`src/rtl/alu_div_ctrl.sv`:
```
// alu_div_ctrl: RV32M restoring-divide sequencer (DIV/DIVU/REM/REMU) driving the divider unit.
// Optional ALU_DIV_EARLY_OUT_EN: finish straight from LOAD when |a| < |b|.
module alu_div_ctrl #(
  parameter int W = 32,
  parameter int C = 6
) (
  input  logic           clk,
  input  logic           a_rst,
  input  logic           req_valid,
  output logic           req_ready,
  input  logic [1:0]     req_op,
  input  logic [W-1:0]   req_a,
  input  logic [W-1:0]   req_b,
  output logic           resp_valid,
  input  logic           resp_ready,
  output logic [W-1:0]   resp_data,
  output logic           busy,
  output logic           load,
  output logic           dact,
  output logic           div_res_sel,
  output logic [1:0]     div_sbit,
  output logic           div_zero,
  output logic           div_overflow,
  output logic [2*W+4:0] accum,
  input  logic           div_done,
  input  logic [W-1:0]   div_result
);
  typedef enum logic [1:0] {IDLE, LOAD, RUN, DONE} state_t;
  localparam logic [W-1:0] MIN_NEG = {1'b1, {(W-1){1'b0}}};
  if ((1 << C) <= W) begin : g_c_check
    $error("alu_div_ctrl: C too narrow for W");
  end
  state_t state_q, state_d;
  logic [1:0] op_q, op_d, sbit_q, sbit_d;
  logic [W-1:0] a_q, a_d, b_q, b_d, quo_q, quo_d, amag, bmag;
  logic [W:0] rem_q, rem_d, sh, sub;
  logic zero_q, zero_d, ovf_q, ovf_d, early_q, early_d;
  logic ready_q, ready_d, valid_q, valid_d, busy_q, busy_d, load_q, load_d, dact_q, dact_d;
  logic sgn, sa, sb, zero, ovf, early, ge, fast;
  always_comb begin
    sgn = ~req_op[0];
    sa = sgn & req_a[W-1];
    sb = sgn & req_b[W-1];
    amag = sa ? -req_a : req_a;
    bmag = sb ? -req_b : req_b;
    zero = req_b == '0;
    ovf = sgn & (req_a == MIN_NEG) & (&req_b);
`ifdef ALU_DIV_EARLY_OUT_EN
    early = ~zero & ~ovf & (amag < bmag);
`else
    early = 1'b0;
`endif
    fast = zero_q | ovf_q | early_q;
    // one restoring step: shift in the next dividend bit, subtract |b| if it fits
    sh = {rem_q[W-1:0], quo_q[W-1]};
    ge = sh >= {1'b0, b_q};
    sub = sh - {1'b0, b_q};
    state_d = state_q;
    op_d = op_q;
    sbit_d = sbit_q;
    a_d = a_q;
    b_d = b_q;
    quo_d = quo_q;
    rem_d = rem_q;
    zero_d = zero_q;
    ovf_d = ovf_q;
    early_d = early_q;
    ready_d = ready_q;
    valid_d = valid_q;
    busy_d = busy_q;
    load_d = load_q;
    dact_d = dact_q;
    case (state_q)
      IDLE: if (req_valid) begin
        state_d = LOAD;
        op_d = req_op;
        a_d = req_a;
        b_d = bmag;
        sbit_d = {sa, sa ^ sb};
        zero_d = zero;
        ovf_d = ovf;
        early_d = early;
        rem_d = '0;
        quo_d = amag;
        load_d = ~early;
        dact_d = 1'b1;
        ready_d = 1'b0;
        busy_d = 1'b1;
      end
      LOAD: begin
        state_d = fast ? DONE : RUN;
        load_d = 1'b0;
        dact_d = ~fast;
        valid_d = fast;
      end
      RUN: begin
        rem_d = ge ? sub : sh;
        quo_d = {quo_q[W-2:0], ge};
        if (div_done) begin
          state_d = DONE;
          dact_d = 1'b0;
          valid_d = 1'b1;
        end
      end
      DONE: if (resp_ready) begin
        state_d = IDLE;
        valid_d = 1'b0;
        busy_d = 1'b0;
        ready_d = 1'b1;
        sbit_d = '0;
        zero_d = 1'b0;
        ovf_d = 1'b0;
        early_d = 1'b0;
      end
      default: state_d = IDLE;
    endcase
  end
  always_ff @(posedge clk) begin
    if (a_rst) begin
      state_q <= IDLE;
      op_q <= '0;
      sbit_q <= '0;
      a_q <= '0;
      b_q <= '0;
      quo_q <= '0;
      rem_q <= '0;
      zero_q <= 1'b0;
      ovf_q <= 1'b0;
      early_q <= 1'b0;
      ready_q <= 1'b1;
      valid_q <= 1'b0;
      busy_q <= 1'b0;
      load_q <= 1'b0;
      dact_q <= 1'b0;
    end else begin
      state_q <= state_d;
      op_q <= op_d;
      sbit_q <= sbit_d;
      a_q <= a_d;
      b_q <= b_d;
      quo_q <= quo_d;
      rem_q <= rem_d;
      zero_q <= zero_d;
      ovf_q <= ovf_d;
      early_q <= early_d;
      ready_q <= ready_d;
      valid_q <= valid_d;
      busy_q <= busy_d;
      load_q <= load_d;
      dact_q <= dact_d;
    end
  end
  assign req_ready = ready_q;
  assign resp_valid = valid_q;
  assign busy = busy_q;
  assign load = load_q;
  assign dact = dact_q;
  assign div_res_sel = op_q[1];
  assign div_sbit = sbit_q;
  assign div_zero = zero_q;
  assign div_overflow = ovf_q;
  assign accum = {rem_q, 1'b0, quo_q, 3'b000};
  assign resp_data = state_q != DONE ? '0 :
                     zero_q ? (op_q[1] ? a_q : '1) :
                     ovf_q ? (op_q[1] ? '0 : MIN_NEG) :
                     early_q ? (op_q[1] ? a_q : '0) : div_result;
endmodule

```
`config.mk`:
```
export PLATFORM = asap7
export DESIGN_NAME = alu_div_ctrl
export DESIGN_NICKNAME = d
export VERILOG_FILES = /design/src/rtl/alu_div_ctrl.sv
export SDC_FILE = /design/constraint.sdc
export NUM_CORES = 1
export LEC_CHECK = 0
export BUFFER_PORTS_ARGS = -buffer_cell BUFx3_ASAP7_75t_R
export CORE_MARGIN = 0.5
export CORE_UTILIZATION = 45
export CORNER = BC
export CTS_BUF_LIST = BUFx8_ASAP7_75t_R
export DETAILED_ROUTE_END_ITERATION = 10
export PLACE_DENSITY_LB_ADDON = 0.2
export SLEW_MARGIN = 10
export SYNTH_ARGS = -nofsm -noshare
export SYNTH_HDL_FRONTEND = slang
export SYNTH_SLANG_ARGS = --single-unit
```
`constraint.sdc`:
```
# times in ps, capacitances in fF
create_clock -name clk -period 580 [get_ports clk]
set_input_delay 58 -clock clk [delete_from_list [all_inputs] [get_ports clk]]
set_output_delay 58 -clock clk [all_outputs]
set_load 0.5 [all_outputs]
```
==> results of run 1 <==
==> power by group through the flow <==
stage / Clock, mW / Combinational [mW] / Sequential (mW)
3_3_place_gp: 0 / 0.438 / 0.479
2_1_floorplan: 0 / 0.372 / 0.462
3_5_place_dp: 0 / 0.440 / 0.479
6_report: 0.328 / 0.441 / 0.469
5_1_grt: 0.341 / 0.458 / 0.471
4_1_cts: 0.330 / 0.442 / 0.468
==> critical path, stage by stage (launching register included) <==
cell      delay (ps)
DFFHQNx1         106
INVx1            115
AO21x1            34
OA211x2           27
BUFx3             14
==> placed cells by master (no fill, tap or decap), drive strengths merged <==
cell	netlist	final
AO32	29	29
NAND2	117	117
BUF	95	234
OAI22	10	10
AO31	6	6
AO221	14	14
NAND3	5	5
OA31	1	1
AND2	77	77
XOR2	22	22
AOI211	4	4
FA	1	1
XNOR2	83	83
OA211	113	113
TIELO	1	4
AOI21	18	18
AO22	15	15
OAI21	25	25
OA222	28	28
AND5	6	6
OR5	10	10
AO211	6	6
OA221	1	1
OA21	53	53
OR2	27	27
NOR2	41	41
CKINVDC	0	2
AO21	94	94
DFFHQN	141	141
OA22	6	6
MAJ	9	9
AND4	9	9
INV	103	115
OR3	54	54
NOR3	1	1
AOI221	1	1
AND3	36	36
OR4	11	11
==> layer usage <==
| metal | global-route usage | wire length, µm | vias up |
|---|---|---|---|
| M4 | 0.0434 | 389 | 149 |
| M3 | 0.248 | 1940 | 775 |
| M6 | 0 | 0 | 0 |
| M1 | - | - | 4863 |
| M7 | 0 | 0 | - |
| M5 | 0.0209 | 89 | 0 |
| M2 | 0.289 | 1580 | 6992 |
==> cells by family after synthesis <==
| kind of cell | after synthesis | synth area share |
|---|---|---|
| AO/OA/AOI/OAI | 424 | 0.322 |
| XOR/XNOR | 105 | 0.107 |
| adder cells (fa/ha/maj) | 10 | 0.00882 |
| buffers and inverters | 198 | 0.0728 |
| flip-flops | 141 | 0.262 |
| other | 1 | 0.000278 |
| AND/OR/NAND/NOR | 394 | 0.227 |
==> sequential cells by signal, indices dropped and copies added (netlist names) <==
signal,flops
op_q,1
state_q,2
div_sbit,2
a_q,32
div_overflow,1
load,1
resp_valid,1
busy,1
div_zero,1
rem_q,33
dact,1
quo_q,32
b_q,32
req_ready,1
==> stage by stage <==
| step | util | power [mW] | setup slack (ps) |
|---|---|---|---|
| floorplan | - | 0.834 | 239 |
| global placement | 0.498 | 0.918 | 200 |
| detailed placement | 0.499 | 0.919 | 209 |
| CTS | 0.513 | 1.24 | 156 |
| global route | 0.515 | 1.27 | 139 |
| finish | 0.515 | 1.24 | 156 |
==> final timing paths <==
| check | from | endpoint | slack [ps] | cells after the start |
|---|---|---|---|---|
| min | req_a[30] | a_q[30]$_SDFFE_PP0P_ | 29 | 3 |
| max | div_zero$_SDFFE_PP0P_ | resp_data[8] | 156 | 4 |
| max reg2reg | b_q[0]$_SDFFE_PP0P_ | rem_q[29]$_SDFFE_PP0P_ | 215 | 11 |
| min reg2reg | rem_q[1]$_SDFFE_PP0P_ | rem_q[1]$_SDFFE_PP0P_ | 42 | 1 |
==> cell type report <==
class,instances,area share
clock buffers,18,0.0176
clock inverters,14,0.00995
repair buffers,216,0.109
well taps,138,0.0225
tie cells,4,0.000978
flip-flops and latches,141,0.230
multi-input cells,933,0.585
inverters,103,0.0252
==> metrics.cfg, run 1 <==
[placement]
gp_congestion=0.565
portBuffers=209
place_area_um2=173
dp.cells=1533
dp.final_hpwl_mm=2.94

[yosys]
synth_flop_cell=DFFHQNx1
syn_inst=1273
synth_area_leaders=DFFHQNx1 26%, XNOR2x2 8.5%, OA211x2 8.4%, NAND2x1 6.5%, AO21x1 5.2%
synth_top_area_frac=0.262
yosys.area.top_type=DFFHQNx1
synth_area_per_cell_um2=0.123
yosysMostFrequentCell=DFFHQNx1
syn_area_um2=157
synth_sequential_area_ratio=0.262
async_flop_share=0
ys_warn_count=1
ys_seq_elements=141
synth_common_cells=141 x DFFHQNx1, 117 x NAND2x1, 113 x OA211x2
synthDistinctLibCells=37

[route]
firstDrtPassIters=4
drc=0
ant_nets=0
num_vias=12800
routedWlPerCell_um=2.55
routed_wl_mm=4.00
avgViaCountPerCell=8.16
drtIter0Drc=276

[clocking]
cts_sinks=141
clk_pin_slew_ps=15
cts_buffers=17
hold_buffers=0
htreeDepth=4
cts_tree=built
worstSkewPairLatency_ps=50
ctsResizeCount=0
clock_path_buffers=2
post-cts-setup-buffer-count=0
root_buffer=BUFx8

[cells_and_area]
postLayoutCellArea_um2=179
diodes=0
seq_area_um2=41.1
synthToLayoutAreaGrowth_pct=13.8
fillCellCount=1869
drive_above_1_share=0.476
instances_no_fill=1567
multiInputGateArea_um2=105
layout.nets=1520

[global_routing]
overflow=0
grt_pass1_wl_mm=6.07
grt_max_degree=144
grtUsageTotal=0.124
first_global_vias=11500

[timing]
whs_ps=28.9
tns_ps=0
worst_pin_slew_ps=212
finalCriticalPeriod_ps=424
finalHoldViolCount=0
setup_viol=0
fmax_ghz=2.36
drv_slew=0
grt_setup_unrepaired=no
fin_skew_ps=4.10
relSlewSlack=0.337
min_period_over_period=0.731

[power_and_ir_drop]
power.switching_mw=0.419
p_seq_frac=0.379
swShare=0.339
vdd_drop_max_v=0.00219
p_per_area_nw_per_um2=6920
p_int_mw=0.817
comb_power_share=0.356
p_leak_nw=127
power.share.clock=0.265

[floorplan]
die_area_um2=387
start_util=0.453
ioPinCount=214
row_count=69
die_x_um=19.7
die-height_um=19.7
core_area_um2=347

[worst_hold_path]
hp-class=in -> reg

[worst_setup_path]
cp-end-kind=output port
critPathLaunchType=flip-flop
path_class=reg -> out
cp.required_ps=522
cp_data_arrival_time_ps=366
crit_fanout=36

[run_status]
status=finished clean

[run]
max_cap_violations=0

Note: power is estimated with default switching activity, not from simulation.
==> run 2: changes to the inputs <==
clock period = 370 ps   (was 580 ps; I/O delays follow)
==> run 2 against run 1 <==
Effect of this change:
- via count up 0.33%
- design area up 0.99%
- register-to-register slack worse by 180 ps
- sequential share of layout area down 0.23 points
- non-clock buffer count up 17
- global-route usage down 0.16 points
- critical path depth up 8
- largest cell class unchanged
- sequential power up 56%
- total power up 59%
- die area unchanged
==> metrics.cfg, run 2 (same netlist as run 1, synthesis figures left out) <==
[run_status]
status=finished clean

[worst_setup_path]
cp-end-kind=flip-flop
cp_data_arrival_time_ps=372  ; +6 ps
critPathLaunchType=flip-flop
path_delay_family=compound AO/OA/AOI/OAI gates
cp.required_ps=409  ; -113 ps
cp.buffers_inverters=2  ; unchanged
crit_slowest_cell=DFFHQNx1
path_class=reg -> reg
crit_chain=INVx1 > AND2x2 > FAx1 > MAJx2 > OA211x2 > OR2x2 > AO21x1 > AO21x1 > AOI21x1 > BUFx3 > OR3x1 > AO32x1
cp_common_cell=AO21x1
critical_path.max_stage_delay_ps=42  ; -73 ps
crit_fanout=28  ; -22%

[power_and_ir_drop]
p_per_area_nw_per_um2=10900  ; +57%
vdd_drop_max_v=0.00339  ; +54%
p_leak_nw=128  ; +0.88%

[timing]
worst_pin_slew_ps=179  ; -32.7 ps
setup_viol=0  ; unchanged
drv_slew=0  ; unchanged
fmax_ghz=3.00
fin_skew_ps=7.53  ; +3.43 ps
finalHoldViolCount=0  ; unchanged
relSlewSlack=0.439  ; +0.102
grt_setup_unrepaired=no
min_period_over_period=0.902
tns_ps=0  ; unchanged
fin_ws_ps=36.1  ; -120 ps
finalCriticalPeriod_ps=334

[clocking]
cts_sinks=141  ; unchanged
htreeDepth=4  ; unchanged
clock_path_buffers=2  ; unchanged
post-cts-setup-buffer-count=0  ; unchanged
root_buffer=BUFx8
clk_pin_slew_ps=16  ; about the same
worstSkewPairLatency_ps=52  ; +2 ps
cts_tree=built
cts_buffers=17  ; unchanged
ctsResizeCount=0  ; unchanged
hold_buffers=0  ; unchanged

[route]
dr_wl_m3_mm=1.91  ; -1.7%
drtIter0Drc=289  ; +4.7%
avgViaCountPerCell=8.09  ; -0.75%
m4_length_um=368  ; -5.4%
routedWlPerCell_um=2.50  ; -1.8%
ant_nets=0  ; unchanged
highest_layer=M5
firstDrtPassIters=4  ; unchanged
wl_m2_mm=1.57  ; -0.25%
drc=0  ; unchanged
routed_wl_mm=3.97  ; -0.78%
num_vias=12800  ; +0.33%

[cells_and_area]
seq_area_um2=41.1  ; unchanged
layout_common_cells=230 x BUFx3, 141 x DFFHQNx1, 117 x NAND2x1, 113 x OA211x2, 103 x INVx1
diodes=0  ; unchanged
multiInputGateArea_um2=105  ; unchanged
fillCellCount=1892  ; +1.2%
postLayoutCellArea_um2=181  ; +0.99%
mostFrequentLayoutCell=BUFx3
top_register=rem_q
layout.nets=1537  ; +1.1%
synthToLayoutAreaGrowth_pct=15.0
largest_reg_flops=33  ; unchanged
instances_no_fill=1584  ; +1.1%
drive_above_1_share=0.482  ; +0.00616

[placement]
portBuffers=209  ; unchanged
dp.final_hpwl_mm=3.01  ; +2.3%
place_area_um2=175  ; +0.96%
gp_congestion=0.567  ; +0.39%
dp.cells=1552  ; +1.2%
dp_slack_ps=27.7  ; -181 ps

[floorplan]
start_util=0.453  ; unchanged
ioPinCount=214  ; unchanged
core_area_um2=347  ; unchanged
row_count=69  ; unchanged
die_area_um2=387  ; unchanged
die-height_um=19.7  ; unchanged
die_x_um=19.7  ; unchanged

[global_routing]
grt_max_degree=73  ; -49%
overflow=0  ; unchanged
grtUsageTotal=0.122  ; -0.00155
first_global_vias=11500  ; +0.21%
grt_pass1_wl_mm=6.01  ; -0.89%

[worst_hold_path]
hp-class=in -> reg

[run]
max_cap_violations=0  ; unchanged

-- run 2: final cells by class --
class / count / area share
multi-input cells: 933 / 0.579
flip-flops and latches: 141 / 0.228
repair buffers: 233 / 0.114
inverters: 103 / 0.0249
well taps: 138 / 0.0223
clock buffers: 17 / 0.0165
clock inverters: 15 / 0.0150
tie cells: 4 / 0.000969
-- run 2: power breakdown --
group | switching, mW | internal (mW) | leakage [nW]
logic | 0.321 | 0.374 | 101
registers | 0.0691 | 0.660 | 22.9
clock network | 0.292 | 0.245 | 4.06
-- run 2: metal layers --
metal,vias up,track usage
M5,0,0.0295
M2,7022,0.285
M6,0,0
M3,761,0.244
M7,-,0
M1,4897,-
M4,141,0.0357
-- run 2: stage by stage --
step                hold WS [ps]  power, mW  utilization
floorplan                   40.1       1.31            -
global placement            41.9       1.44        0.504
detailed placement          42.1       1.44        0.504
CTS                         4.72       1.97        0.520
global route                2.66       2.02        0.520
finish                      4.35       1.96        0.520
-- run 2: path summary, 6_finish.rpt --
path | cells after the start | startpoint | end | slack [ps]
setup reg to reg | 12 | b_q[0]$_SDFFE_PP0P_ | rem_q[8]$_SDFFE_PP0P_ | 36
hold / removal | 2 | resp_ready | req_ready$_SDFFE_PP1P_ | 4
hold reg to reg | 1 | rem_q[1]$_SDFFE_PP0P_ | rem_q[1]$_SDFFE_PP0P_ | 42
setup / recovery | 12 | b_q[0]$_SDFFE_PP0P_ | rem_q[8]$_SDFFE_PP0P_ | 36
==> run 3: changes to the inputs <==
clock period = 320 ps   (was 370 ps; I/O delays follow)
==> run 3 against run 2 <==
Effect of this change:
- cell count increased by 1.8%
- register-to-register slack got worse by 18 ps
- combinational power rose by 18%
==> metrics.cfg, run 3 (same netlist as run 1, synthesis figures left out) <==
[run_status]
status=finished clean

[worst_setup_path]
r2r-start=b_q[0]$_SDFFE_PP0P_
crit_fanout=9  ; -68%
path_class=reg -> reg
cp-end-kind=flip-flop
cp_data_arrival_time_ps=340  ; -32 ps
r2r-end=rem_q[12]$_SDFFE_PP0P_
ff2ff_path_depth=12  ; unchanged
rrSetupSlack_ps=18  ; -18 ps
cp.required_ps=359  ; -50 ps
critPathLaunchType=flip-flop

[placement]
portBuffers=209  ; unchanged
dp.cells=1578  ; +1.7%
gp_congestion=0.585  ; +3.2%
dp.final_hpwl_mm=3.05  ; +1.3%

[cells_and_area]
largest_reg_flops=33  ; unchanged
layout_common_cells=254 x BUFx3, 141 x DFFHQNx1, 117 x NAND2x1, 113 x OA211x2, 104 x INVx1
top_register=rem_q
drive_above_1_share=0.491  ; +0.00916
mostFrequentLayoutCell=BUFx3
synthToLayoutAreaGrowth_pct=16.2
diodes=0  ; unchanged
fin_util=0.526  ; +0.00571
layout.nets=1565  ; +1.8%
instances_no_fill=1612  ; +1.8%

[global_routing]
grt_pass1_wl_mm=6.10  ; +1.4%
first_global_vias=11700  ; +1.7%
grtUsageTotal=0.124  ; +0.00192
overflow=0  ; unchanged
grt_max_degree=73  ; unchanged

[clocking]
root_buffer=BUFx8
cts_buffers=17  ; unchanged
cts_tree=built
clk_pin_slew_ps=14  ; -3 ps
htreeDepth=4  ; unchanged
hold_buffers=0  ; unchanged
post-cts-setup-buffer-count=0  ; unchanged
clock_path_buffers=2  ; unchanged
cts_sinks=141  ; unchanged
ctsResizeCount=0  ; unchanged
worstSkewPairLatency_ps=50  ; -2 ps

[floorplan]
row_count=69  ; unchanged
die_x_um=19.7  ; unchanged
ioPinCount=214  ; unchanged
die_area_um2=387  ; unchanged
start_util=0.453  ; unchanged
die-height_um=19.7  ; unchanged
core_area_um2=347  ; unchanged

[power_and_ir_drop]
swShare=0.340  ; -0.00799
power.share.clock=0.265  ; -0.009
p_int_mw=1.49  ; +17%
p_per_area_nw_per_um2=12400  ; +14%
p_leak_nw=131  ; +2.0%
vdd_drop_max_v=0.00426  ; +26%
p_seq_frac=0.370  ; -0.002
comb_power_share=0.365  ; +0.010
power.switching_mw=0.768  ; +12%
design_power_total_mw=2.26  ; +15%

[timing]
relSlewSlack=0.618  ; +0.179
fin_skew_ps=4.24  ; -3.29 ps
min_period_over_period=0.943  ; +0.0404
fmax_ghz=3.31  ; +11%
drv_slew=0  ; unchanged
worst_pin_slew_ps=122  ; -57.3 ps
finalCriticalPeriod_ps=302  ; -32.2 ps
finalHoldViolCount=0  ; unchanged
grt_setup_unrepaired=no
setup_viol=0  ; unchanged

[route]
routedWlPerCell_um=2.49  ; -0.57%
ant_nets=0  ; unchanged
drc=0  ; unchanged
firstDrtPassIters=4  ; unchanged
routed_wl_mm=4.01  ; +1.2%
drtIter0Drc=295  ; +2.1%
num_vias=13100  ; +2.1%
avgViaCountPerCell=8.12  ; +0.29%

[worst_hold_path]
hold_end=a_q[18]$_SDFFE_PP0P_
whs_path_depth=2  ; unchanged
hp-start=req_a[18]
hp-class=in -> reg

[run]
max_cap_violations=0  ; unchanged

run 3: worst max path at each step:
stage	from	end	slack (ps)	depth (start not counted)
CTS	b_q[0]$_SDFFE_PP0P_	rem_q[12]$_SDFFE_PP0P_	20	12
finish	b_q[0]$_SDFFE_PP0P_	rem_q[12]$_SDFFE_PP0P_	18	12
detailed placement	req_a[4]	quo_q[30]$_SDFFE_PP0P_	-16	11
floorplan	req_a[4]	quo_q[30]$_SDFFE_PP0P_	5	9
global route	b_q[0]$_SDFFE_PP0P_	rem_q[12]$_SDFFE_PP0P_	10	12
global placement	req_a[4]	quo_q[30]$_SDFFE_PP0P_	-14	11
run 3: through the flow:
stage	TNS (ps)	cell area [µm²]	hold WS, ps	worst slack [ps]
2_1_floorplan	0	157	39.3	5.25
3_3_place_gp	-19.0	177	42.2	-13.6
3_5_place_dp	-24.4	177	42.9	-16.1
4_1_cts	0	182	0.0801	19.8
5_1_grt	0	183	0.237	10.2
6_report	0	183	3.56	18.3
run 3: power by group through the flow:
stage	logic, mW	registers [mW]	clock network (mW)
5_1_grt	0.855	0.841	0.626
4_1_cts	0.821	0.837	0.602
3_3_place_gp	0.815	0.857	0
2_1_floorplan	0.673	0.838	0
6_report	0.824	0.837	0.598
3_5_place_dp	0.818	0.857	0
run 3: layout make-up:
type,instances,area [µm²]
clock buffers,18,3.15
well taps,138,4.02
tie cells,4,0.175
inverters,103,4.51
repair buffers,261,23.1
clock inverters,14,1.98
multi-input cells,933,105
fillers,1883,165
flip-flops and latches,141,41.1
run 3: critical path, stage by stage (launching register included):
cell	delay, ps
DFFHQNx1	41
INVx1	14
AND2x2	19
FAx1	19
MAJx2	26
OA211x2	25
OR2x2	20
AO21x1	20
AO21x1	26
AO21x1	23
BUFx3	24
NAND3x1	14
AO32x1	19
run 3: per-layer routing:
layer | share of wire | track usage | wire (µm) | vias up
M7 | 0 | 0 | 0 | -
M6 | 0 | 0 | 0 | 0
M4 | 0.094 | 0.0401 | 379 | 138
M2 | 0.40 | 0.292 | 1590 | 7207
M3 | 0.49 | 0.249 | 1950 | 788
M5 | 0.024 | 0.0222 | 95 | 0
M1 | - | - | - | 4953
